Note: the PDK is modified. The flow below ran on ASAP7 with modified .lib files, in which the cells' delays, pin capacitances and power were randomly rescaled. The results are therefore not those of the original ASAP7. The other PDK files (.lef, .gds, wire RC) are unchanged.

File: src/rtl/cq_handler.sv
// NVMe completion-queue handler: accepts 16B CQ entries from the SSD over an AXI slave port,
// rings the CQ head doorbell on the NVMe master port and returns host write responses in CID order.
module cq_handler #(
  parameter int unsigned OUTSTANDING   = 16,
  parameter int unsigned NS_ID_WIDTH   = 4,
  parameter int unsigned NS_ADDR_WIDTH = 32,
  parameter int unsigned NS_DATA_WIDTH = 128,
  parameter int unsigned NM_ADDR_WIDTH = 32,
  parameter int unsigned NM_DATA_WIDTH = 128,
  parameter logic [NS_ADDR_WIDTH-1:0] CQ_BASE      = 32'h20400,
  parameter logic [NM_ADDR_WIDTH-1:0] CQ_HDBL_ADDR = 32'h100C
) (
  input  logic                       clk,
  input  logic                       rst,
  // SSD completion writes
  input  logic [NS_ID_WIDTH-1:0]     ns_awid,
  input  logic [NS_ADDR_WIDTH-1:0]   ns_awaddr,
  input  logic [7:0]                 ns_awlen,
  input  logic [2:0]                 ns_awsize,
  input  logic [1:0]                 ns_awburst,
  input  logic                       ns_awvalid,
  output logic                       ns_awready,
  input  logic [NS_DATA_WIDTH-1:0]   ns_wdata,
  input  logic [NS_DATA_WIDTH/8-1:0] ns_wstrb,
  input  logic                       ns_wlast,
  input  logic                       ns_wvalid,
  output logic                       ns_wready,
  output logic [NS_ID_WIDTH-1:0]     ns_bid,
  output logic [1:0]                 ns_bresp,
  output logic                       ns_bvalid,
  input  logic                       ns_bready,
  // CQ head doorbell writes
  output logic [NM_ADDR_WIDTH-1:0]   nm_awaddr,
  output logic [7:0]                 nm_awlen,
  output logic [2:0]                 nm_awsize,
  output logic [1:0]                 nm_awburst,
  output logic                       nm_awvalid,
  input  logic                       nm_awready,
  output logic [NM_DATA_WIDTH-1:0]   nm_wdata,
  output logic [NM_DATA_WIDTH/8-1:0] nm_wstrb,
  output logic                       nm_wlast,
  output logic                       nm_wvalid,
  input  logic                       nm_wready,
  input  logic [1:0]                 nm_bresp,
  input  logic                       nm_bvalid,
  output logic                       nm_bready,
  // Host write completions
  output logic [1:0]                 hp_bresp,
  output logic                       hp_bvalid,
  input  logic                       hp_bready,
  output logic [$clog2(OUTSTANDING)-1:0] cqdb_sqhead
);

  localparam int unsigned IdxW = $clog2(OUTSTANDING);
  localparam logic [NS_ADDR_WIDTH-1:0] CqEnd = CQ_BASE + NS_ADDR_WIDTH'(OUTSTANDING * 16);
  localparam int unsigned DbLane = 32'(CQ_HDBL_ADDR[3:0]);
  localparam logic [IdxW-1:0] LastIdx = IdxW'(OUTSTANDING - 1);

  typedef enum logic [2:0] {StAw, StW, StB, StDb, StDbb} state_e;

  state_e                   state_q, state_d;
  logic [NS_ID_WIDTH-1:0]   id_q, id_d;
  logic [NS_ADDR_WIDTH-1:0] addr_q, addr_d;
  logic [7:0]               len_q, len_d;
  logic                     first_q, first_d;
  logic [1:0]               bresp_q, bresp_d;
  logic                     entry_ok_q, entry_ok_d;
  logic [IdxW-1:0]          cq_head_q, cq_head_d;
  logic                     phase_q, phase_d;
  logic [IdxW-1:0]          sqhead_q, sqhead_d;
  logic [OUTSTANDING-1:0]   done_q, done_d;
  logic [OUTSTANDING-1:0]   err_q, err_d;
  logic [IdxW-1:0]          hp_ptr_q, hp_ptr_d;
  logic                     aw_done_q, aw_done_d;
  logic                     w_done_q, w_done_d;

  logic            shape_ok, ent_valid, w_hs, parse, commit;
  logic            aw_hs_nm, w_hs_nm, hp_hs;
  logic [IdxW-1:0] ent_cid, ent_sqhd;
  logic [14:0]     ent_status;
  logic            unused_in;

  assign unused_in = ^{ns_awsize, ns_awburst, ns_wstrb, nm_bresp, ns_wdata};

  // Entry decode is only meaningful on the first beat; multi-beat writes are rejected by shape.
  assign shape_ok   = (addr_q >= CQ_BASE) && (addr_q < CqEnd) && (addr_q[3:0] == 4'd0) &&
                      (len_q == 8'd0);
  assign ent_sqhd   = ns_wdata[64 +: IdxW];
  assign ent_cid    = ns_wdata[96 +: IdxW];
  assign ent_status = ns_wdata[127:113];
  assign ent_valid  = shape_ok && (ns_wdata[112] == phase_q);
  assign w_hs       = (state_q == StW) && ns_wvalid;
  assign parse      = w_hs && first_q;
  assign commit     = parse && ns_wlast && ent_valid;

  assign hp_bvalid  = done_q[hp_ptr_q];
  assign hp_bresp   = (done_q[hp_ptr_q] && err_q[hp_ptr_q]) ? 2'b10 : 2'b00;
  assign hp_hs      = hp_bvalid && hp_bready;
  assign cqdb_sqhead = sqhead_q;

  always_comb begin
    state_d    = state_q;
    id_d       = id_q;
    addr_d     = addr_q;
    len_d      = len_q;
    first_d    = first_q;
    bresp_d    = bresp_q;
    entry_ok_d = entry_ok_q;
    aw_done_d  = aw_done_q;
    w_done_d   = w_done_q;
    ns_awready = 1'b0;
    ns_wready  = 1'b0;
    ns_bvalid  = 1'b0;
    nm_awvalid = 1'b0;
    nm_wvalid  = 1'b0;
    nm_bready  = 1'b0;
    aw_hs_nm   = 1'b0;
    w_hs_nm    = 1'b0;

    unique case (state_q)
      StAw: begin
        ns_awready = !rst;
        if (ns_awvalid && !rst) begin
          id_d    = ns_awid;
          addr_d  = ns_awaddr;
          len_d   = ns_awlen;
          first_d = 1'b1;
          state_d = StW;
        end
      end
      StW: begin
        ns_wready = 1'b1;
        if (parse) begin
          first_d    = 1'b0;
          bresp_d    = shape_ok ? 2'b00 : 2'b10;
          entry_ok_d = ent_valid && ns_wlast;
        end
        if (w_hs && ns_wlast) state_d = StB;
      end
      StB: begin
        ns_bvalid = 1'b1;
        if (ns_bready) state_d = entry_ok_q ? StDb : StAw;
      end
      StDb: begin
        nm_awvalid = !aw_done_q;
        nm_wvalid  = !w_done_q;
        aw_hs_nm   = nm_awvalid && nm_awready;
        w_hs_nm    = nm_wvalid && nm_wready;
        aw_done_d  = aw_done_q || aw_hs_nm;
        w_done_d   = w_done_q || w_hs_nm;
        if (aw_done_d && w_done_d) begin
          aw_done_d = 1'b0;
          w_done_d  = 1'b0;
          state_d   = StDbb;
        end
      end
      StDbb: begin
        nm_bready = 1'b1;
        if (nm_bvalid) state_d = StAw;
      end
      default: state_d = StAw;
    endcase
  end

  always_comb begin
    cq_head_d = cq_head_q;
    phase_d   = phase_q;
    sqhead_d  = sqhead_q;
    done_d    = done_q;
    err_d     = err_q;
    hp_ptr_d  = hp_ptr_q;
    if (commit) begin
      sqhead_d  = ent_sqhd;
      cq_head_d = (cq_head_q == LastIdx) ? '0 : cq_head_q + 1'b1;
      if (cq_head_q == LastIdx) phase_d = !phase_q;
      // A duplicate completion for a CID still pending is dropped.
      if (!done_q[ent_cid]) begin
        done_d[ent_cid] = 1'b1;
        err_d[ent_cid]  = (ent_status != 15'd0);
      end
    end
    if (hp_hs) begin
      done_d[hp_ptr_q] = 1'b0;
      hp_ptr_d = (hp_ptr_q == LastIdx) ? '0 : hp_ptr_q + 1'b1;
    end
  end

  always_comb begin
    ns_bid     = ns_bvalid ? id_q : '0;
    ns_bresp   = ns_bvalid ? bresp_q : 2'b00;
    nm_awaddr  = nm_awvalid ? CQ_HDBL_ADDR : '0;
    nm_awlen   = 8'd0;
    nm_awsize  = nm_awvalid ? 3'd2 : 3'd0;
    nm_awburst = nm_awvalid ? 2'd1 : 2'd0;
    nm_wdata   = '0;
    nm_wstrb   = '0;
    nm_wlast   = nm_wvalid;
    if (nm_wvalid) begin
      nm_wdata[DbLane*8 +: 32] = 32'(cq_head_q);
      nm_wstrb[DbLane +: 4]    = 4'hF;
    end
  end

  always_ff @(posedge clk or posedge rst) begin
    if (rst) begin
      state_q    <= StAw;
      id_q       <= '0;
      addr_q     <= '0;
      len_q      <= '0;
      first_q    <= 1'b0;
      bresp_q    <= 2'b00;
      entry_ok_q <= 1'b0;
      cq_head_q  <= '0;
      phase_q    <= 1'b1;
      sqhead_q   <= '0;
      done_q     <= '0;
      err_q      <= '0;
      hp_ptr_q   <= '0;
      aw_done_q  <= 1'b0;
      w_done_q   <= 1'b0;
    end else begin
      state_q    <= state_d;
      id_q       <= id_d;
      addr_q     <= addr_d;
      len_q      <= len_d;
      first_q    <= first_d;
      bresp_q    <= bresp_d;
      entry_ok_q <= entry_ok_d;
      cq_head_q  <= cq_head_d;
      phase_q    <= phase_d;
      sqhead_q   <= sqhead_d;
      done_q     <= done_d;
      err_q      <= err_d;
      hp_ptr_q   <= hp_ptr_d;
      aw_done_q  <= aw_done_d;
      w_done_q   <= w_done_d;
    end
  end

endmodule

File: config.mk
export PLATFORM = asap7
export DESIGN_NAME = cq_handler
export DESIGN_NICKNAME = d
export VERILOG_FILES = /design/src/rtl/cq_handler.sv
export SDC_FILE = /design/constraint.sdc
export NUM_CORES = 1
export LEC_CHECK = 0
export BC_NLDM_LIB_FILES = /design/modified/asap7sc7p5t_AO_RVT_FF_nldm_211120.lib /design/modified/asap7sc7p5t_INVBUF_RVT_FF_nldm_220122.lib /design/modified/asap7sc7p5t_OA_RVT_FF_nldm_211120.lib /design/modified/asap7sc7p5t_SIMPLE_RVT_FF_nldm_211120.lib /design/modified/asap7sc7p5t_SEQ_RVT_FF_nldm_220123.lib
export BUFFER_PORTS_ARGS = -buffer_cell BUFx2_ASAP7_75t_R
export CAP_MARGIN = 20
export CORE_MARGIN = 1
export CORE_UTILIZATION = 46
export CORNER = BC
export DETAILED_ROUTE_END_ITERATION = 10
export GPL_TIMING_DRIVEN = 0
export PLACE_DENSITY = 0.82
export SETUP_SLACK_MARGIN = 50.0
export SLEW_MARGIN = 0
export SYNTH_ARGS = -nofsm -noshare
export SYNTH_HDL_FRONTEND = slang
export SYNTH_SLANG_ARGS = --single-unit
File: constraint.sdc
# times in ps, capacitances in fF
create_clock -name clk -period 390 [get_ports clk]
set_clock_uncertainty 10 [all_clocks]
set_input_delay 58.5 -clock clk [delete_from_list [all_inputs] [get_ports clk]]
set_output_delay 58.5 -clock clk [all_outputs]
set_load 1 [all_outputs]
File: asap7_excerpts/config.mk
# Excerpt of asap7/config.mk
# The design's config.mk overrides what is set with ?=.
export DONT_USE_CELLS          = *x1p*_ASAP7* *xp*_ASAP7*
export DONT_USE_CELLS          += SDF* ICG*
export MIN_ROUTING_LAYER       ?= M2
export MIN_CLK_ROUTING_LAYER   ?= M4
export MAX_ROUTING_LAYER       ?= M7
File: asap7_excerpts/tech.lef
# Excerpt of asap7/lef/asap7_tech_1x_201209.lef
LAYER M1
  TYPE ROUTING ;
  DIRECTION VERTICAL ;
  PITCH 0.036 ;
  WIDTH 0.018 ;
END M1
LAYER M2
  TYPE ROUTING ;
  DIRECTION HORIZONTAL ;
  WIDTH 0.018 ;
  PITCH 0.045 0.036 ;
END M2
LAYER M3
  TYPE ROUTING ;
  DIRECTION VERTICAL ;
  PITCH 0.036 ;
  WIDTH 0.018 ;
END M3
LAYER M4
  TYPE ROUTING ;
  DIRECTION HORIZONTAL ;
  PITCH 0.048 ;
  WIDTH 0.024 ;
END M4
LAYER M5
  TYPE ROUTING ;
  DIRECTION VERTICAL ;
  PITCH 0.048 ;
  WIDTH 0.024 ;
END M5
LAYER M6
  TYPE ROUTING ;
  DIRECTION HORIZONTAL ;
  PITCH 0.064 ;
  WIDTH 0.032 ;
END M6
LAYER M7
  TYPE ROUTING ;
  DIRECTION VERTICAL ;
  PITCH 0.064 ;
  WIDTH 0.032 ;
  TYPE ROUTING ;
  DIRECTION VERTICAL ;
END M7
# Excerpt of asap7/lef/asap7sc7p5t_28_R_1x_220121a.lef
SITE asap7sc7p5t
  CLASS CORE ;
  SIZE 0.054 BY 0.270 ;
END asap7sc7p5t
File: asap7_excerpts/setRC.tcl
# Excerpt of asap7/setRC.tcl
# Resistance in kohm and capacitance in fF, per um of wire. Final timing uses extracted values instead.
set_layer_rc -layer M2 -resistance 4.62311E-02 -capacitance 1.84542E-01
set_layer_rc -layer M3 -resistance 3.63251E-02 -capacitance 1.53955E-01
set_layer_rc -layer M4 -resistance 2.03083E-02 -capacitance 1.89434E-01
set_layer_rc -layer M5 -resistance 1.93005E-02 -capacitance 1.71593E-01
set_layer_rc -layer M6 -resistance 1.18619E-02 -capacitance 1.76146E-01
set_layer_rc -layer M7 -resistance 1.25311E-02 -capacitance 1.47030E-01
set_wire_rc -signal -resistance 3.23151E-02 -capacitance 1.73323E-01
set_wire_rc -clock -resistance 5.13971E-02 -capacitance 1.44549E-01
File: asap7_excerpts/modified/cells.lib
/* modified .lib (not the original values) */
/* Excerpt of the modified library that the flow read. Cells: for some kinds of gate, the type with
   the most instances after synthesis of run 1. Some cells of the worst setup path after synthesis
   of run 1 are included. Delay tables are given for some arcs of that path, cut to the rows and
   columns near its slews and loads. The other tables are samples, cut to their first index points.
   All files have the units and conditions of the first. Other cells, attributes and tables are
   omitted. */
/* /design/modified/asap7sc7p5t_AO_RVT_FF_nldm_211120.lib (modified) */
library (asap7sc7p5t_AO_RVT_FF_nldm_211120) {
  delay_model : table_lookup;
  capacitive_load_unit (1,ff);
  leakage_power_unit : "1pW";
  time_unit : "1ps";
  voltage_unit : "1V";
  nom_voltage : 0.77;
  lu_table_template (delay_template_7x7_x1) {
    variable_1 : input_net_transition;
    variable_2 : total_output_net_capacitance;
  }
  cell (AOI21x1_ASAP7_75t_R) {
    area : 0.11664;
    leakage_power () {
      value : 109.07;
    }
    pin (Y) {
      direction : output;
      function : "(!A1 * !B) + (!A2 * !B)";
      max_capacitance : 23.04;
      timing () {
        related_pin : "A1";
        timing_sense : negative_unate;
        timing_type : combinational;
        cell_rise (delay_template_7x7_x1) {
          index_1 ("5, 10, 20");
          index_2 ("0.36, 0.72, 1.44");
          values ( \
            "4.83419, 5.67354, 7.27279", \
            "5.59576, 6.52886, 8.15581", \
            "6.63772, 7.71213, 9.63033" \
          );
        }
      }
    }
    pin (A1) {
      direction : input;
      capacitance : 1.07862;
      rise_capacitance : 1.06425;
      fall_capacitance : 1.07862;
    }
    pin (A2) {
      direction : input;
      capacitance : 0.9481;
      rise_capacitance : 0.947291;
      fall_capacitance : 0.9481;
    }
    pin (B) {
      direction : input;
      capacitance : 1.08021;
      rise_capacitance : 1.08021;
      fall_capacitance : 1.07804;
    }
  }
}
/* /design/modified/asap7sc7p5t_INVBUF_RVT_FF_nldm_220122.lib (modified) */
library (asap7sc7p5t_INVBUF_RVT_FF_nldm_211120) {
  lu_table_template (delay_template_7x7_x1) {
    variable_1 : input_net_transition;
    variable_2 : total_output_net_capacitance;
  }
  power_lut_template (power_template_7x7_x1) {
    variable_1 : input_transition_time;
    variable_2 : total_output_net_capacitance;
  }
  cell (BUFx2_ASAP7_75t_R) {
    area : 0.0729;
    leakage_power () {
      value : 123.51;
    }
    pin (Y) {
      direction : output;
      function : "A";
      max_capacitance : 92.16;
      timing () {
        related_pin : "A";
        timing_sense : positive_unate;
        timing_type : combinational;
        cell_rise (delay_template_7x7_x1) {
          index_1 ("5, 10");
          index_2 ("2.88, 5.76");
          values ( \
            "12.1166, 15.3975", \
            "13.3455, 16.6284" \
          );
        }
        cell_fall (delay_template_7x7_x1) {
          index_1 ("10, 20, 40");
          index_2 ("5.76, 11.52, 23.04");
          values ( \
            "16.825, 22.377, 33.1558", \
            "19.3346, 24.8528, 35.6258", \
            "23.3451, 28.9358, 39.7225" \
          );
        }
      }
      internal_power () {
        related_pin : "A";
        rise_power (power_template_7x7_x1) {
          index_1 ("5, 10");
          index_2 ("1.44, 2.88, 5.76");
          values ( \
            "0.144196, 0.150777, 0.157761", \
            "0.13988, 0.14561, 0.152259" \
          );
        }
      }
    }
    pin (A) {
      direction : input;
      capacitance : 0.432782;
      rise_capacitance : 0.432782;
      fall_capacitance : 0.43253;
    }
  }
  cell (INVx1_ASAP7_75t_R) {
    area : 0.04374;
    leakage_power () {
      value : 50.2289;
    }
    pin (Y) {
      direction : output;
      function : "!A";
      max_capacitance : 46.08;
      timing () {
        related_pin : "A";
        timing_sense : negative_unate;
        timing_type : combinational;
        cell_rise (delay_template_7x7_x1) {
          index_1 ("5, 10");
          index_2 ("11.52, 23.04, 46.08");
          values ( \
            "34.6193, 65.7241, 127.779", \
            "36.3276, 67.3426, 129.489" \
          );
        }
      }
    }
    pin (A) {
      direction : input;
      capacitance : 0.60167;
      rise_capacitance : 0.601637;
      fall_capacitance : 0.60167;
    }
  }
}
/* /design/modified/asap7sc7p5t_OA_RVT_FF_nldm_211120.lib (modified) */
library (asap7sc7p5t_OA_RVT_FF_nldm_211120) {
  lu_table_template (delay_template_7x7_x1) {
    variable_1 : input_net_transition;
    variable_2 : total_output_net_capacitance;
  }
  cell (OA21x2_ASAP7_75t_R) {
    area : 0.10206;
    leakage_power () {
      value : 174.038;
    }
    pin (Y) {
      direction : output;
      function : "(A1 * B) + (A2 * B)";
      max_capacitance : 92.16;
      timing () {
        related_pin : "A2";
        timing_sense : positive_unate;
        timing_type : combinational;
        cell_fall (delay_template_7x7_x1) {
          index_1 ("5, 10, 20, 40");
          index_2 ("1.44, 2.88");
          values ( \
            "12.1614, 13.9506", \
            "13.1673, 14.9198", \
            "15.3272, 17.0882", \
            "18.7044, 20.5387" \
          );
        }
      }
    }
    pin (A1) {
      direction : input;
      capacitance : 0.618357;
      rise_capacitance : 0.61012;
      fall_capacitance : 0.618357;
    }
    pin (A2) {
      direction : input;
      capacitance : 0.64849;
      rise_capacitance : 0.64849;
      fall_capacitance : 0.648421;
    }
    pin (B) {
      direction : input;
      capacitance : 0.636321;
      rise_capacitance : 0.636321;
      fall_capacitance : 0.629252;
    }
  }
}
/* /design/modified/asap7sc7p5t_SIMPLE_RVT_FF_nldm_211120.lib (modified) */
library (asap7sc7p5t_SIMPLE_RVT_FF_nldm_250407) {
  lu_table_template (delay_template_7x7) {
    variable_1 : input_net_transition;
    variable_2 : total_output_net_capacitance;
  }
  power_lut_template (power_template_7x7) {
    variable_1 : input_transition_time;
    variable_2 : total_output_net_capacitance;
  }
  cell (AND4x1_ASAP7_75t_R) {
    area : 0.10206;
    cell_leakage_power : 70.5848;
    leakage_power () {
      value : 70.5848;
    }
    pin (Y) {
      direction : output;
      function : "(A * B * C * D)";
      max_capacitance : 46.08;
      timing () {
        related_pin : "D";
        timing_sense : positive_unate;
        timing_type : combinational;
        cell_rise (delay_template_7x7) {
          index_1 ("160, 320");
          index_2 ("0.72, 1.44, 2.88");
          values ( \
            "19.7475, 21.8506, 25.2781", \
            "22.5704, 24.8932, 28.615" \
          );
        }
      }
    }
    pin (A) {
      direction : input;
      capacitance : 0.532648;
      rise_capacitance : 0.531674;
      fall_capacitance : 0.532648;
    }
    pin (B) {
      direction : input;
      capacitance : 0.497226;
      rise_capacitance : 0.497226;
      fall_capacitance : 0.488686;
    }
    pin (C) {
      direction : input;
      capacitance : 0.49581;
      rise_capacitance : 0.49581;
      fall_capacitance : 0.486512;
    }
    pin (D) {
      direction : input;
      capacitance : 0.510345;
      rise_capacitance : 0.510345;
      fall_capacitance : 0.500457;
    }
  }
  cell (NAND2x1_ASAP7_75t_R) {
    area : 0.08748;
    cell_leakage_power : 116.106;
    leakage_power () {
      value : 116.106;
    }
    pin (Y) {
      direction : output;
      function : "(!A) + (!B)";
      max_capacitance : 46.08;
      timing () {
        related_pin : "B";
        timing_sense : negative_unate;
        timing_type : combinational;
        cell_fall (delay_template_7x7) {
          index_1 ("10, 20");
          index_2 ("1.44, 2.88, 5.76, 11.52");
          values ( \
            "5.06952, 6.97183, 10.6564, 17.983", \
            "6.27396, 8.70899, 12.5844, 19.9144" \
          );
        }
      }
      internal_power () {
        related_pin : "B";
        rise_power (power_template_7x7) {
          index_1 ("5, 10");
          index_2 ("0.72, 1.44, 2.88");
          values ( \
            "0.202014, 0.220866, 0.238116", \
            "0.184248, 0.200605, 0.21963" \
          );
        }
      }
    }
    pin (A) {
      direction : input;
      capacitance : 1.06819;
      rise_capacitance : 1.06819;
      fall_capacitance : 1.03486;
    }
    pin (B) {
      direction : input;
      capacitance : 1.06974;
      rise_capacitance : 1.06815;
      fall_capacitance : 1.06974;
    }
  }
  cell (NOR2x1_ASAP7_75t_R) {
    area : 0.08748;
    cell_leakage_power : 47.7078;
    leakage_power () {
      value : 47.7078;
    }
    pin (Y) {
      direction : output;
      function : "(!A * !B)";
      max_capacitance : 46.08;
      timing () {
        related_pin : "A";
        timing_sense : negative_unate;
        timing_type : combinational;
        cell_rise (delay_template_7x7) {
          index_1 ("5, 10, 20");
          index_2 ("0.72, 1.44, 2.88");
          values ( \
            "7.55087, 9.65316, 13.765", \
            "8.90717, 11.0766, 15.2089", \
            "10.6545, 13.241, 17.8328" \
          );
        }
      }
    }
    pin (A) {
      direction : input;
      capacitance : 0.893341;
      rise_capacitance : 0.863255;
      fall_capacitance : 0.893341;
    }
    pin (B) {
      direction : input;
      capacitance : 0.905436;
      rise_capacitance : 0.905436;
      fall_capacitance : 0.903829;
    }
  }
  cell (OR4x1_ASAP7_75t_R) {
    area : 0.10206;
    cell_leakage_power : 129.751;
    leakage_power () {
      value : 129.751;
    }
    pin (Y) {
      direction : output;
      function : "(A) + (B) + (C) + (D)";
      max_capacitance : 46.08;
      timing () {
        related_pin : "A";
        timing_sense : positive_unate;
        timing_type : combinational;
        cell_rise (delay_template_7x7) {
          index_1 ("5, 10");
          index_2 ("0.72, 1.44");
          values ( \
            "8.9615, 10.8118", \
            "10.2419, 12.0945" \
          );
        }
      }
    }
    pin (A) {
      direction : input;
      capacitance : 0.597806;
      rise_capacitance : 0.597806;
      fall_capacitance : 0.596396;
    }
    pin (B) {
      direction : input;
      capacitance : 0.558417;
      rise_capacitance : 0.547951;
      fall_capacitance : 0.558417;
    }
    pin (C) {
      direction : input;
      capacitance : 0.557224;
      rise_capacitance : 0.545696;
      fall_capacitance : 0.557224;
    }
    pin (D) {
      direction : input;
      capacitance : 0.573703;
      rise_capacitance : 0.56117;
      fall_capacitance : 0.573703;
    }
  }
  cell (TIEHIx1_ASAP7_75t_R) {
    area : 0.04374;
    cell_leakage_power : 0.890791;
    leakage_power () {
      value : 0.890791;
    }
    pin (H) {
      direction : output;
      function : "1";
    }
  }
  cell (XNOR2x2_ASAP7_75t_R) {
    area : 0.16038;
    cell_leakage_power : 202.218;
    leakage_power () {
      value : 202.218;
    }
    pin (Y) {
      direction : output;
      function : "(A * B) + (!A * !B)";
      max_capacitance : 92.16;
      timing () {
        related_pin : "A";
        timing_sense : non_unate;
        timing_type : combinational;
        cell_rise (delay_template_7x7) {
          index_1 ("5, 10, 20");
          index_2 ("1.44, 2.88, 5.76");
          values ( \
            "20.9427, 23.2327, 27.3442", \
            "22.1096, 24.4051, 28.5125", \
            "24.152, 26.4446, 30.5626" \
          );
        }
      }
    }
    pin (A) {
      direction : input;
      capacitance : 0.76839;
      rise_capacitance : 0.763839;
      fall_capacitance : 0.76839;
    }
    pin (B) {
      direction : input;
      capacitance : 0.720181;
      rise_capacitance : 0.720181;
      fall_capacitance : 0.651934;
    }
  }
}
/* /design/modified/asap7sc7p5t_SEQ_RVT_FF_nldm_220123.lib (modified) */
library (asap7sc7p5t_SEQ_RVT_FF_nldm_220123) {
  lu_table_template (delay_template_7x7) {
    variable_1 : input_net_transition;
    variable_2 : total_output_net_capacitance;
  }
  power_lut_template (passive_power_template_7x1) {
    variable_1 : input_transition_time;
  }
  cell (DFFASRHQNx1_ASAP7_75t_R) {
    area : 0.37908;
    leakage_power () {
      value : 373.715;
    }
    pin (QN) {
      direction : output;
      function : "IQN";
      max_capacitance : 46.08;
      timing () {
        related_pin : "CLK";
        timing_sense : non_unate;
        timing_type : rising_edge;
        cell_rise (delay_template_7x7) {
          index_1 ("5, 10");
          index_2 ("0.72, 1.44");
          values ( \
            "21.7969, 23.8807", \
            "22.6908, 24.7806" \
          );
        }
      }
    }
    pin (CLK) {
      direction : input;
      capacitance : 0.382396;
      rise_capacitance : 0.382396;
      fall_capacitance : 0.382248;
      internal_power () {
        when : "(!D * !RESETN * !SETN * !QN)";
        rise_power (passive_power_template_7x1) {
          index_1 ("5, 10");
          values ( \
            "0.22077, 0.217576" \
          );
        }
      }
    }
    pin (D) {
      direction : input;
      capacitance : 0.473806;
      rise_capacitance : 0.473806;
      fall_capacitance : 0.471588;
    }
    pin (RESETN) {
      direction : input;
      capacitance : 0.610211;
      rise_capacitance : 0.610211;
      fall_capacitance : 0.60823;
    }
    pin (SETN) {
      direction : input;
      capacitance : 0.88499;
      rise_capacitance : 0.883204;
      fall_capacitance : 0.88499;
    }
    ff (IQN,IQNN) {
      clear : "!SETN";
      clocked_on : "CLK";
      next_state : "!D";
      preset : "!RESETN";
    }
  }
}
# results with the modified .lib
# [Yosys cells after proc, flatten, opt, wreduce, memory -nomap -nowiden]
# Index checks and enable logic that the tools add are counted.
[word_totals] wordCells=118 output_inout_bits=209 ff_bits=98
[op_classes] n_eq_ne=13 reduce_logical=35 bitwise_logic=4 addsub=2 order_cmp=6 mux=43
[ops] op="16-bit 2-to-1 mux" n=3
[ops] op="32-bit by 18-bit greater-or-equal comparator with 1-bit output (second input constant)" n=1
[ops] op="32-bit by 18-bit < comparator with 1-bit output (second input constant)" n=1
[ops] op="4-bit 2-to-1 mux" n=5
[ops] op="1-bit logical AND" n=18
[ops] op="16-bit bitwise AND" n=1
[ops] op="16-bit bitwise mux" n=1
[ops] op="1-bit 2-to-1 mux" n=16
[ops] op="16-bit inverter" n=1
[ops] op="16-bit bitwise OR" n=1
[ops] op="3-bit 2-to-1 mux" n=5
[ops] op="3-bit one-hot mux with 5 select lines" n=1
[ops] op="15-bit nonzero test" n=1
[ops] op="13-bit 2-to-1 mux" n=1
[ops] op="1-bit binary-select mux with 4-bit select" n=3
[ops] op="4-bit by 5-bit < comparator with 1-bit output (second input constant)" n=2
[ops] op="2-bit 2-to-1 mux" n=5
[ops] op="2-bit != test (second input constant)" n=5
[ops] op="4-bit by 1-bit adder with 4-bit output (second input constant)" n=2
[ops] op="1-bit demux with 4-bit select" n=2
[ops] op="4-bit == test (second input constant)" n=2
[ops] op="4-bit by 1-bit greater-or-equal comparator with 1-bit output (second input constant)" n=2
[ops] op="8-bit logical NOT" n=1
[ops] op="2-bit AND reduction" n=4
[ops] op="other kinds (14)" n=19

# [Depth between registers and ports, before layout]
# Gate-level depths: netlist of run 1.
[depth] depth_word=9 ltp_mapped=8

# [Least setup slack after synthesis of run 1]
# No wires, ideal clock.
[synth_timing] path_kind="input-to-reg" from="in rst" to="reg addr_q[10]" stages=7 arrival_ps=314.2 t_required_ps=377.2 n_path_buf=3 setup_time_ps=2.8 path_slack_ps=63.0 path_cell_list="INVx1 -> AND4x1 -> BUFx2 -> NAND2x1 -> BUFx2 -> BUFx2 -> OA21x2"
[synth_between] elab_chain_cells=3
[synth_lines] item="start, declared" line="14" rtl="input logic rst,"
[synth_lines] item="1-bit logical NOT (no source line)"
[synth_lines] item="1-bit logical AND" line="123" rtl="if (ns_awvalid && !rst) begin"
[synth_lines] item="2-bit AND reduction (no source line)"
[synth_lines] item="end signal, assigned" line="224" rtl="addr_q <= addr_d;"
[synth_lines] item="end, declared" line="63" rtl="logic [NS_ADDR_WIDTH-1:0] addr_q, addr_d;"
# Every way passes these cells.
# A chain may end at the register's enable or synchronous reset.

# [Final worst setup path of run 1]
[layout_timing] from="reg hp_ptr_q[1]" to="out hp_bresp[1]"
[layout_between] elab_chain_cells=4 elab_cells_between_ends=6 classes_between="mux (5); reduce/logical (1)"
[layout_lines] item="start, declared" line="73" rtl="logic [IdxW-1:0] hp_ptr_q, hp_ptr_d;"
[layout_lines] item="start signal, assigned" line="234" rtl="hp_ptr_q <= hp_ptr_d;"
[layout_lines] item="1-bit binary-select mux with 4-bit select" line="97" rtl="assign hp_bresp = (done_q[hp_ptr_q] && err_q[hp_ptr_q]) ? 2'b10 : 2'b00;"
[layout_lines] item="1-bit 2-to-1 mux (implied by the code)" line="97"
[layout_lines] item="1-bit logical AND *" line="97"
[layout_lines] item="2-bit 2-to-1 mux *" line="97"
[layout_lines] item="end, declared" line="48" rtl="output logic [1:0] hp_bresp,"
# Every way passes the cells marked *; elsewhere a longest branch is shown, timed or not. The select of a mux whose other input is x is not followed.

# [Use of the excerpt's cells after synthesis of run 1]
[synth_cell_usage] cell="BUFx2" n=220 total_area_um2=16.038
[synth_cell_usage] cell="DFFASRHQNx1" n=93 total_area_um2=35.254
[synth_cell_usage] cell="NAND2x1" n=83 total_area_um2=7.261
[synth_cell_usage] cell="OA21x2" n=48 total_area_um2=4.899
[synth_cell_usage] cell="INVx1" n=45 total_area_um2=1.968
[synth_cell_usage] cell="AOI21x1" n=37 total_area_um2=4.316
[synth_cell_usage] cell="AND4x1" n=27 total_area_um2=2.756
[synth_cell_usage] cell="NOR2x1" n=24 total_area_um2=2.100
[synth_cell_usage] cell="OR4x1" n=18 total_area_um2=1.837
[synth_cell_usage] cell="XNOR2x2" n=4 total_area_um2=0.642
[synth_cell_usage] cell="TIEHIx1" n=1 total_area_um2=0.044
[synth_cell_usage] cell="types not in the excerpt (20)" n=116 total_area_um2=12.568
[synth_cell_usage] cell="total" n=716 total_area_um2=89.682

# [Worst setup path after synthesis of run 1, arc by arc]
# No wires, ideal clock.
[synth_path_start] path_kind="input-to-reg" input_arrival_ps=58.5
[synth_path_arcs] cell="INVx1" arc="A to Y" edge_in_out="fall to rise" input_slew_ps=0.0 load_fF=58.06 cell_delay_ps=158.3 out_arrival_ps=216.8
[synth_path_arcs] cell="AND4x1" arc="D to Y" edge_in_out="rise to rise" input_slew_ps=354.8 load_fF=0.43 cell_delay_ps=22.2 out_arrival_ps=239.0
[synth_path_arcs] cell="BUFx2" arc="A to Y" edge_in_out="rise to rise" input_slew_ps=8.6 load_fF=3.17 cell_delay_ps=13.3 out_arrival_ps=252.4
[synth_path_arcs] cell="NAND2x1" arc="B to Y" edge_in_out="rise to fall" input_slew_ps=10.0 load_fF=3.03 cell_delay_ps=7.2 out_arrival_ps=259.5
[synth_path_arcs] cell="BUFx2" arc="A to Y" edge_in_out="fall to fall" input_slew_ps=10.5 load_fF=10.06 cell_delay_ps=21.1 out_arrival_ps=280.6
[synth_path_arcs] cell="BUFx2" arc="A to Y" edge_in_out="fall to fall" input_slew_ps=22.1 load_fF=6.48 cell_delay_ps=20.5 out_arrival_ps=301.1
[synth_path_arcs] cell="OA21x2" arc="A2 to Y" edge_in_out="fall to fall" input_slew_ps=15.4 load_fF=0.47 cell_delay_ps=13.2 out_arrival_ps=314.2
[synth_capture] arrival_ps=314.2 t_required_ps=377.2 path_slack_ps=63.0

# results with the modified .lib
==> results of run 1 <==
-- area by class of cell --
class | count | area [µm²]
buffer | 223 | 16.5
clock buffer | 10 | 1.24
clock inverter | 6 | 1.04
fill | 1092 | 77.4
inverter | 45 | 1.98
multi-input combinational | 353 | 35.9
sequential | 93 | 35.3
tap | 102 | 2.97
tie | 271 | 11.9
timing repair buffer | 102 | 7.68
-- critical path, delay by kind of cell, from the launching register on --
family | cells | cell delay [ps]
DFF | 1 | 23
and+or+nand+nor | 3 | 32
buffers and inverters | 4 | 72
AOI/OAI and AO/OA | 2 | 30
-- per-stage QoR --
step | util, % | power, mW
after detailed placement | 58.4 | 1.16
after CTS | 59.6 | 1.34
after global placement | 58.3 | 1.15
after floorplan | - | 1.03
after global routing | 59.6 | 1.40
final | 59.6 | 1.34
-- synthesized netlist by cell type, types with 2 or more instances --
library cell  instances  area [µm²]
NAND2x1              83        7.26
OR5x1                 6       0.700
AOI22x1               2       0.292
AO21x1               10       0.875
XOR2x2                4       0.642
BUFx6f                3       0.437
OA211x2              19        2.22
OR3x1                12        1.05
AO32x1                4       0.467
AND2x2               20        1.75
AND4x1               27        2.76
INVx1                45        1.97
AND3x1                5       0.437
AND5x1               16        1.87
NOR2x1               24        2.10
OA21x2               48        4.90
XNOR2x2               4       0.642
OR2x2                 4       0.350
OR4x1                18        1.84
DFFASRHQNx1          93        35.3
NOR3x1                2       0.321
NAND3x1               2       0.321
AO22x1                2       0.262
AOI21x1              37        4.32
BUFx2               220        16.0
-- power by group --
group	internal, mW	switching [mW]	leakage [nW]
sequential	0.357	0.106	22.7
clock	0.0630	0.117	2.19
combinational	0.334	0.366	69.1
-- cells by family after synthesis --
| kind of cell | count (synthesis) |
|---|---|
| DFF | 93 |
| and+or+nand+nor | 221 |
| xor gates and xnor gates | 8 |
| AOI/OAI and AO/OA | 124 |
| other | 2 |
| buffers and inverters | 268 |
-- state kept, by name (all words and copies together), names as in the netlist, 3 cells and up --
register and count:
addr_q 28, cq_head_q 4, cqdb_sqhead 4, done_q 16, err_q 16, hp_ptr_q 4
id_q 4, len_q 8, state_q 3
-- layer usage --
metal  global-route usage [%]  vias to the layer above  wire length [µm]
M1                          -                     2708                 -
M2                       19.5                     3471               620
M3                       19.0                      605               950
M4                       4.54                      182               300
M5                       3.52                        0               126
M6                          0                        0                 0
M7                          0                        -                 0
-- path summary, 6_finish.rpt --
path / start / endpoint / slack (ps) / cells after the start
max reg2reg: state_q[1] / phase_q / 194 / 7
max in group asynchronous: rst / phase_q / 258 / 3
min reg2reg: err_q[14] / err_q[14] / 13 / 1
min in group asynchronous: rst / addr_q[29] / 45 / 2
max: hp_ptr_q[1] / hp_bresp[1] / 124 / 9
min: err_q[14] / err_q[14] / 13 / 1
==> results.md, run 1 <==
- Critical setup path kind: reg -> out
- Non-filler instance count after layout: roughly 1200
- CP Cell Sequence: BUFx2 -> BUFx2 -> BUFx2 -> NAND2x1 -> OA211x2 -> OR3x1 -> AND3x1 -> OA21x2 -> BUFx2
- RSZ-0062 raised after global routing: false
- Max H-tree Level: 3
- Post-synth top flop: DFFASRHQNx1
- Final Hold Viols: 0
- Yosys cell types: 31
- Hold buffers post-CTS: 0
- Fin area: 114 µm²
- Final setup viols: 0
- Final Cycle Share: 68.2%
- Clock latency on the worst-skew pair: 38 ps
- Critical Path End Type: output port
- Antenna diode count: 0
- I/O Buffers: ~100
- Vias in the first global route: 6514
- #FFs+latches synth: 93
- Slew @ Worst Pin: 124 ps
- Outcome: complete, no violations
- Syn Std Cell Area: 89.7 µm²
- Hold Slack: 13.0 ps
- Nets: between 1000 and 1500
- Dpl cells: about 1200
- Maximum vdd drop: 2.92 mV
- Placed cell area: 112 µm²
- Power per cell area: 11700 mW/mm²
- Fraction of the mapped netlist area in adder cells: 0%
- Vias per cell: roughly 5.8
- Detail Placement HPWL: ~1.7 mm
- Worst setup slack after layout: 124 ps
- Vias: 6966
- Routed wire length: 2.00 mm
- I/O pin total: 414
- Yosys warns: 1
- Clock buffers created by TritonCTS: 9
- Simple-gate area share of the yosys netlist: 23.4%
- 1st-iter DRT viols: roughly 140
- Chip Width: 16.0 µm
- Most common cell after layout, fill and taps aside: BUFx2
- Post-synthesis sequential area ratio: 39.3%
- Row cnt: 51
- Die H: 16.0 µm
- CTS tree: done
- Area growth syn-to-layout: 27.6%
- Combinational family with the most area after synthesis: simple AND/OR/NAND/NOR gates
- Largest net degree at the start of global routing: about 50
- Required time worst endpoint: approximately 320 ps
- Xor-xnor portion of the synthesized cell area: 1.43%
- Maximum fanout along the worst path: 10
- Initial Utilization: 46.7%
- Layout cell share with drive strength beyond 1: 40.2%
- Max Slew Vio Count: 0
- Kind of start point of the critical path: flip-flop
- Ys async rst share: between 90% and 100%
- Area fraction in compound gates after synthesis: about 15%
- Fin crit period: 266 ps
- Sinks on Clock Net: 93
- Clock slew at reported path FFs: 16 ps
- Max Cap Violations: 0
- DRT antenna net count: 0
- Mean post-synth cell area: approximately 0.13 µm²
- CTS max path bufs: 2
- Global Route Usage Sum: 9.48%
- Fin Setup TNS: 0 ps
- Slowest cell on the critical path: BUFx2
- Setup Buffers After CTS: 0
- First-pass GRT wire length: 3.19 mm
- Max Freq: 3760 MHz
- Core area: ~190 µm²
- CTS resizes: 0
- CTS Root Cell: BUFx4
- Crit path DAT: just under 200 ps
- DR DRC count: 0
- Mapped Cells: 716
- Worst path most repeated cell: BUFx2
- Die area: 255 µm²
- Total gr overflow: 0
- Slew headroom: between 60% and 70%
- First-pass detailed-route iteration total: 3
- Pleak: 94.0 nW
- Final Wtd Congestion: just under 0.6
- WL/cell: 1.66 µm
- Post-Place Setup Slack: 152 ps
- Crit-path max cell delay: 25 ps
- Hold crit path type: reg -> reg
- Commonest cells after routing, fill and taps aside: BUFx2 (321), TIELOx1 (178), DFFASRHQNx1 (93), TIEHIx1 (93), NAND2x1 (83)
(Power assumes the default switching activity.)
==> run 2, diff against run 1 <==
--- a/config.mk
+++ b/config.mk
@@ -5,15 +5,16 @@
 export SDC_FILE = /design/constraint.sdc
 export NUM_CORES = 1
 export LEC_CHECK = 0
+export ABC_AREA = 1
 export BC_NLDM_LIB_FILES = /design/modified/asap7sc7p5t_AO_RVT_FF_nldm_211120.lib /design/modified/asap7sc7p5t_INVBUF_RVT_FF_nldm_220122.lib /design/modified/asap7sc7p5t_OA_RVT_FF_nldm_211120.lib /design/modified/asap7sc7p5t_SIMPLE_RVT_FF_nldm_211120.lib /design/modified/asap7sc7p5t_SEQ_RVT_FF_nldm_220123.lib
 export BUFFER_PORTS_ARGS = -buffer_cell BUFx2_ASAP7_75t_R
 export CAP_MARGIN = 20
 export CORE_MARGIN = 1
-export CORE_UTILIZATION = 46
+export CORE_UTILIZATION = 43
 export CORNER = BC
 export DETAILED_ROUTE_END_ITERATION = 10
 export GPL_TIMING_DRIVEN = 0
-export PLACE_DENSITY = 0.82
+export PLACE_DENSITY = 0.79
 export SETUP_SLACK_MARGIN = 50.0
 export SLEW_MARGIN = 0
 export SYNTH_ARGS = -nofsm -noshare
==> constraint.sdc (replaced) <==
# times in ps, capacitances in fF
create_clock -name clk -period 230 [get_ports clk]
set_clock_uncertainty 10 [all_clocks]
set_input_delay 34.5 -clock clk [delete_from_list [all_inputs] [get_ports clk]]
set_output_delay 34.5 -clock clk [all_outputs]
set_load 1 [all_outputs]
# results with the modified .lib
==> run 2 against run 1 <==
Highest routed layer unchanged. Sequential share of layout area is 3.3 points lower. Non-clock buffer count is 54 higher. Largest power group unchanged. Clock power is 58% higher. Combinational power rose by 84%. Synthesized cell count grew 10%. Global-route usage fell by 0.70 points. Critical path type unchanged. Wire length up 7.7%.
==> results.md, run 2 <==
- I/O Buffers: 103
- Syn Std Cell Area: 96.4 µm²
- CTS Root Cell: BUFx4
- Commonest cells after routing, fill and taps aside: BUFx2 (306), TIELOx1 (178), DFFASRHQNx1 (93), TIEHIx1 (93), NAND2x1 (76)
- M4 wire len: 270 µm
- M2 Wirelength: 760 µm
- Mean post-synth cell area: roughly 0.12 µm²
- Nets: 1440
- Die area: between 200 and 300 µm²
- R2R cell count: 10
- Clock buffers created by TritonCTS: 9
- Max H-tree Level: 3
- Synth cell count leaders: BUFx2 (197), DFFASRHQNx1 (93), NAND2x1 (76)
- Detail Placement HPWL: 1.65 mm
- Post-synthesis sequential area ratio: between 30% and 40%
- Largest regs: addr_q x28, done_q x16, err_q x16
- FILL cells: 1163
- Total gr overflow: 0
- Setup crit start: hp_ptr_q[0]
- Crit path DAT: 154 ps
- Final Hold Viols: 0
- CTS max path bufs: 2
- Clock slew at reported path FFs: 16 ps
- Max Freq: 5040 MHz
- Yosys cell types: 34
- Most common cell after layout, fill and taps aside: BUFx2
- R2R setup slack: 54 ps
- Critical setup path kind: reg -> out
- Maximum fanout along the worst path: 5
- Final core utilization: 57.8%
- First-pass detailed-route iteration total: 4
- Initial Utilization: 43.6%
- Max Cap Violations: 0
- DR DRC count: 0
- Largest register by flop count: addr_q
- Reg2Reg Launch Point: state_q[2]
- Max Slew Vio Count: 0
- Global Route Usage Sum: 8.78%
- Mapped Cells: 789
- Vias: about 7500
- Most frequent cell after synthesis: BUFx2
- Antenna diode count: 0
- First-pass GRT wire length: 3.30 mm
- Post-synth top flop: DFFASRHQNx1
- Fin area: between 100 and 150 µm²
- Biggest area consumer among synthesized cells: DFFASRHQNx1
- Reg2reg end: addr_q[0]
- Core area: between 200 and 250 µm²
- Chip Width: 17.0 µm
- Clock latency on the worst-skew pair: 37 ps
- Final setup viols: 0
- Synth top area cells: DFFASRHQNx1 (37%), BUFx2 (15%), NAND2x1 (6.9%)
- Max FFs per register: 28
- Ys async rst share: 100%
- WHS Path Cells: 2
- Kind of start point of the critical path: flip-flop
- Die H: 17.0 µm
- Hold crit path type: in -> reg
- RSZ-0062 raised after global routing: true
- Required time worst endpoint: 186 ps
- Outcome: complete, no violations
- Fin Setup TNS: 0 ps
- Area growth syn-to-layout: 32.7%
- Sinks on Clock Net: 93
- Vias per cell: 5.58
- Placed cell area: ~120 µm²
- Maximum vdd drop: roughly 6.8 mV
- Slew headroom: approximately three fifths
- CTS tree: done
- WL/cell: about 1.6 µm
- Final Cycle Share: 86.3%
- 1st-iter DRT viols: roughly 130
- Vias in the first global route: 7161
- WL M3: a little under 1 mm
- #FFs+latches synth: 93
- Final Wtd Congestion: 0.583
- Hold Slack: 1.80 ps
- Slew @ Worst Pin: ~120 ps
- I/O pin total: 414
- Largest net degree at the start of global routing: a little over 50
- DRT antenna net count: 0
- Yosys warns: 1
- Highest metal used: M5
- Critical path endpoint: hp_bresp[1]
- Row cnt: 55
- Routed wire length: 2.15 mm
- Power per cell area: 18200 mW/mm²
- Pleak: roughly 100 nW
- Layout cell share with drive strength beyond 1: 39.0%
- Fin crit period: 199 ps
- Critical Path End Type: output port
- Yosys top cell area share: a little over a third
- Tot Pwr: 2.33 mW
[run 2: changes by cell type in the layout (fill, tap and decap cells not counted), sizes merged, moves of 12 or more]
cell,delta
NOR2,+25
OA21,-42
OA211,-19
AND3,+19
OR4,-13
INV,+32
AO21,+39
NAND3,+35
BUF,+55
OAI21,+18
AND5,-16
AND2,+41
AOI21,-12
[run 2: routing by layer]
layer / GRT usage (%) / up-vias
M1: - / 2966
M2: 19.3 / 3858
M3: 17.0 / 550
M4: 3.27 / 154
M5: 3.63 / 0
M6: 0 / 0
M7: 0 / -
[run 2: what timing repair did]
item | in CTS | in global routing
cloned | 2 | 0
setup endpoints to repair | 18 | 19
hold buffers | 31 | 6
pin swaps | 5 | 2
gates resized for setup | 67 | 6
setup buffers | 16 | 7
endpoints found under the hold margin | 31 | 6
[run 2: report_power, final]
part / internal [mW] / switching, mW / total, mW / leakage, nW
logic: 0.581 / 0.708 / 1.29 / 82.3
registers: 0.560 / 0.201 / 0.760 / 20.6
clock network: 0.102 / 0.183 / 0.285 / 1.97
total: 1.24 / 1.09 / 2.33 / 105
[run 2: area by class of cell]
| cell class | instances | area (µm²) | area share [%] |
|---|---|---|---|
| buffer | 214 | 16.9 | 13.2 |
| multi-input combinational | 405 | 41.9 | 32.7 |
| clock inverter | 5 | 0.423 | 0.330 |
| tie | 271 | 11.9 | 9.26 |
| clock buffer | 11 | 1.31 | 1.03 |
| inverter | 76 | 3.53 | 2.76 |
| tap | 110 | 3.21 | 2.51 |
| sequential | 93 | 35.3 | 27.6 |
| timing repair buffer | 165 | 13.7 | 10.7 |
[run 2: worst min path at each step]
| stage | from | endpoint | slack, ps |
|---|---|---|---|
| 3_3_place_gp | entry_ok_q | entry_ok_q | 14 |
| 6_report | ns_wdata[67] | cqdb_sqhead[3] | 2 |
| 4_1_cts | ns_awaddr[1] | addr_q[1] | 0.03 |
| 5_1_grt | ns_wdata[67] | cqdb_sqhead[3] | 0.04 |
| 2_1_floorplan | entry_ok_q | entry_ok_q | 13 |
| 3_5_place_dp | entry_ok_q | entry_ok_q | 14 |
[run 2: per-stage QoR]
stage	cells	setup slack, ps
after floorplan	1058	54.3
after global placement	1271	17.2
after detailed placement	1272	45.1
after CTS	1337	32.1
after global routing	1350	25.2
final	1350	31.4
[run 2: logic make-up after synthesis]
| family | after synthesis | synth area share [%] |
|---|---|---|
| xor gates and xnor gates | 2 | 0.333 |
| DFF | 93 | 36.6 |
| buffers and inverters | 290 | 20.4 |
| other | 2 | 0.0907 |
| and+or+nand+nor | 285 | 29.7 |
| AOI/OAI and AO/OA | 117 | 13.0 |
[run 2: critical path: stages (launching register included)]
cell and delay [ps]:
DFFASRHQNx1 29, INVx2 11, BUFx6f 12, NAND2x1 4, AOI21x1 7, OAI21x1 6, AND2x2 10, NAND2x1 6
BUFx6f 10, OA21x2 11, BUFx3 9
==> run 3, diff against run 2 <==
==> constraint.sdc (replaced) <==
# times in ps, capacitances in fF
create_clock -name clk -period 230 [get_ports clk]
set_clock_uncertainty 10 [all_clocks]
set_input_delay 23 -clock clk [delete_from_list [all_inputs] [get_ports clk]]
set_output_delay 23 -clock clk [all_outputs]
set_load 1 [all_outputs]
# results with the modified .lib
==> run 3 against run 2 <==
Sequential share of layout area fell by 0.51 points. Flip-flop and latch count did not move. Maximum frequency rose by 6.4%. Critical endpoint unchanged.
==> results.md, run 3 (synthesis results as in run 2) <==
- Outcome: complete, no violations
- WL/cell: approximately 1.5 µm
- Final setup viols: 0
- Layout cell share with drive strength beyond 1: between 40% and 50%
- CP Cell Sequence: INVx2 -> BUFx6f -> NAND2x1 -> AOI21x1 -> OAI21x1 -> AND2x2 -> NAND2x1 -> BUFx6f -> OA21x2 -> BUFx3
- Hold crit path type: in -> reg
- Fin Setup TNS: 0 ps
- Kind of start point of the critical path: flip-flop
- R2R setup slack: 56 ps
- Vias per cell: ~5.5
- Stages on worst setup path: 10
- Tot Pwr: 2.30 mW
- Die area: 288 µm²
- Detail Placement HPWL: 1.65 mm
- Sequential share of power: ~33%
- Dpl cells: 1272
- Chip Width: 17.0 µm
- First-pass detailed-route iteration total: 6
- Final Hold Viols: 0
- Required time worst endpoint: between 150 and 200 ps
- Largest register by flop count: addr_q
- Comb power frac: a little over half
- DRT antenna net count: 0
- Power per cell area: 17600 mW/mm²
- Final core utilization: 58.9%
- RSZ-0062 raised after global routing: true
- DR DRC count: 0
- Maximum vdd drop: about 6.8 mV
- WL M3: 994 µm
- R2R cell count: 11
- Max Freq: 5360 MHz
- M2 Wirelength: 744 µm
- Delay-heaviest family, CP: buffers and inverters
- Initial Utilization: between 40 and 50%
- Vias in the first global route: 7475
- Vias: 7698
- I/O Buffers: 103
- CTS max path bufs: 2
- Total gr overflow: 0
- Max H-tree Level: 3
- Non-filler instance count after layout: 1399
- Most common cell after layout, fill and taps aside: BUFx2
- Routed wire length: roughly 2.2 mm
- Clock share of power: 12.4%
- First-pass GRT wire length: 3.37 mm
- Crit-path max cell delay: 29 ps
- Clock latency on the worst-skew pair: about 37 ps
- Setup crit start: hp_ptr_q[0]
- Slew @ Worst Pin: 126 ps
- Slowest cell on the critical path: DFFASRHQNx1
- Max Cap Violations: 0
- Critical setup path kind: reg -> out
- M4 wire len: 280 µm
- Final Cycle Share: 81.2%
- Commonest cells after routing, fill and taps aside: BUFx2 (388), TIELOx1 (178), DFFASRHQNx1 (93), TIEHIx1 (93), NAND2x1 (76)
- Switching Share: 47.1%
- Max Slew Vio Count: 0
- Slew headroom: roughly 60%
- Core area: 221 µm²
- Buf+Inv Stages, Crit Path: 4
- Clock slew at reported path FFs: roughly 16 ps
- Fin crit period: 187 ps
- Sinks on Clock Net: between 90 and 100
- Reg2Reg Launch Point: state_q[0]
- Reg2reg end: err_q[13]
- Die H: 17.0 µm
- Cell-internal power: 1.22 mW
- Post-Place Setup Slack: around 57 ps
- Largest net degree at the start of global routing: 51
- Clock buffers created by TritonCTS: 9
- Largest regs: addr_q x28, done_q x16, err_q x16
- Area growth syn-to-layout: 35.2%
- 1st-iter DRT viols: between 100 and 150
- Row cnt: between 50 and 60
- Final Wtd Congestion: 0.583
- Nets: 1489
- CTS tree: done
- Sw Pwr: 1.08 mW
- I/O pin total: ~410
- Crit path DAT: about 150 ps
- Max FFs per register: 28
- Critical path endpoint: hp_bresp[1]
- Global Route Usage Sum: 8.92%
- Worst setup slack after layout: between 40 and 50 ps
- Antenna diode count: 0
- Critical Path End Type: output port
- CTS Root Cell: BUFx4
- Pleak: 105 nW
- Maximum fanout along the worst path: 5
[run 3: cell count changes in the layout (fill, tap and decap cells not counted), sizes merged]
cell / delta
BUF: +49
[run 3: layout make-up]
class,instances,area (µm²)
Fill cell,1151,91.0
Multi-Input combinational cell,405,41.9
Sequential cell,93,35.3
Buffer,214,16.7
Timing Repair Buffer,214,16.2
Tie cell,271,11.9
Inverter,76,3.50
Tap cell,110,3.21
Clock buffer,11,1.31
Clock inverter,5,0.423
[run 3: power groups by stage]
stage	Combinational (mW)	Sequential [mW]	Clock, mW
floorplan	0.925	0.737	0
global placement	1.07	0.766	0
detailed placement	1.09	0.768	0
CTS	1.23	0.757	0.289
global route	1.32	0.772	0.304
finish	1.26	0.760	0.284
[run 3: tightest hold or removal path: stages]
cell,delay [ps]
BUFx2,8
BUFx2,9
OR4x1,12
OAI21x1,4
[run 3: timing repair]
item | 4_1_cts | 5_1_grt
hold endpoints to repair | 48 | 0
hold buffers | 93 | 0
resized for setup | 30 | 4
endpoints found under the setup margin | 18 | 16
setup buffers | 13 | 3
pin swaps | 5 | 0
gates cloned | 2 | 0
[run 3: how the worst min path moves through the flow]
stage          cells after the start  slack, ps       start          to
2_1_floorplan                      1         13  entry_ok_q  entry_ok_q
3_3_place_gp                       1         14  entry_ok_q  entry_ok_q
3_5_place_dp                       1         14  entry_ok_q  entry_ok_q
4_1_cts                            4          1   nm_bvalid  state_q[2]
5_1_grt                            4        0.8   nm_bvalid  state_q[2]
6_report                           4          2   nm_bvalid  state_q[2]
[run 3: stage by stage]
| step | cell area [µm²] | hold slack [ps] |
|---|---|---|
| after detailed placement | 119 | 14.0 |
| after global routing | 130 | 0.833 |
| after CTS | 130 | 1.31 |
| after global placement | 119 | 13.9 |
| final | 130 | 2.12 |
| after floorplan | 108 | 12.5 |
[run 3: metal layers]
layer / vias to the layer above / track usage [%] / share of wire (%)
M1: 3064 / - / -
M2: 3917 / 19.5 / 35
M3: 558 / 17.5 / 46
M4: 159 / 3.26 / 13
M5: 0 / 3.62 / 6.3
M6: 0 / 0 / 0
M7: - / 0 / 0
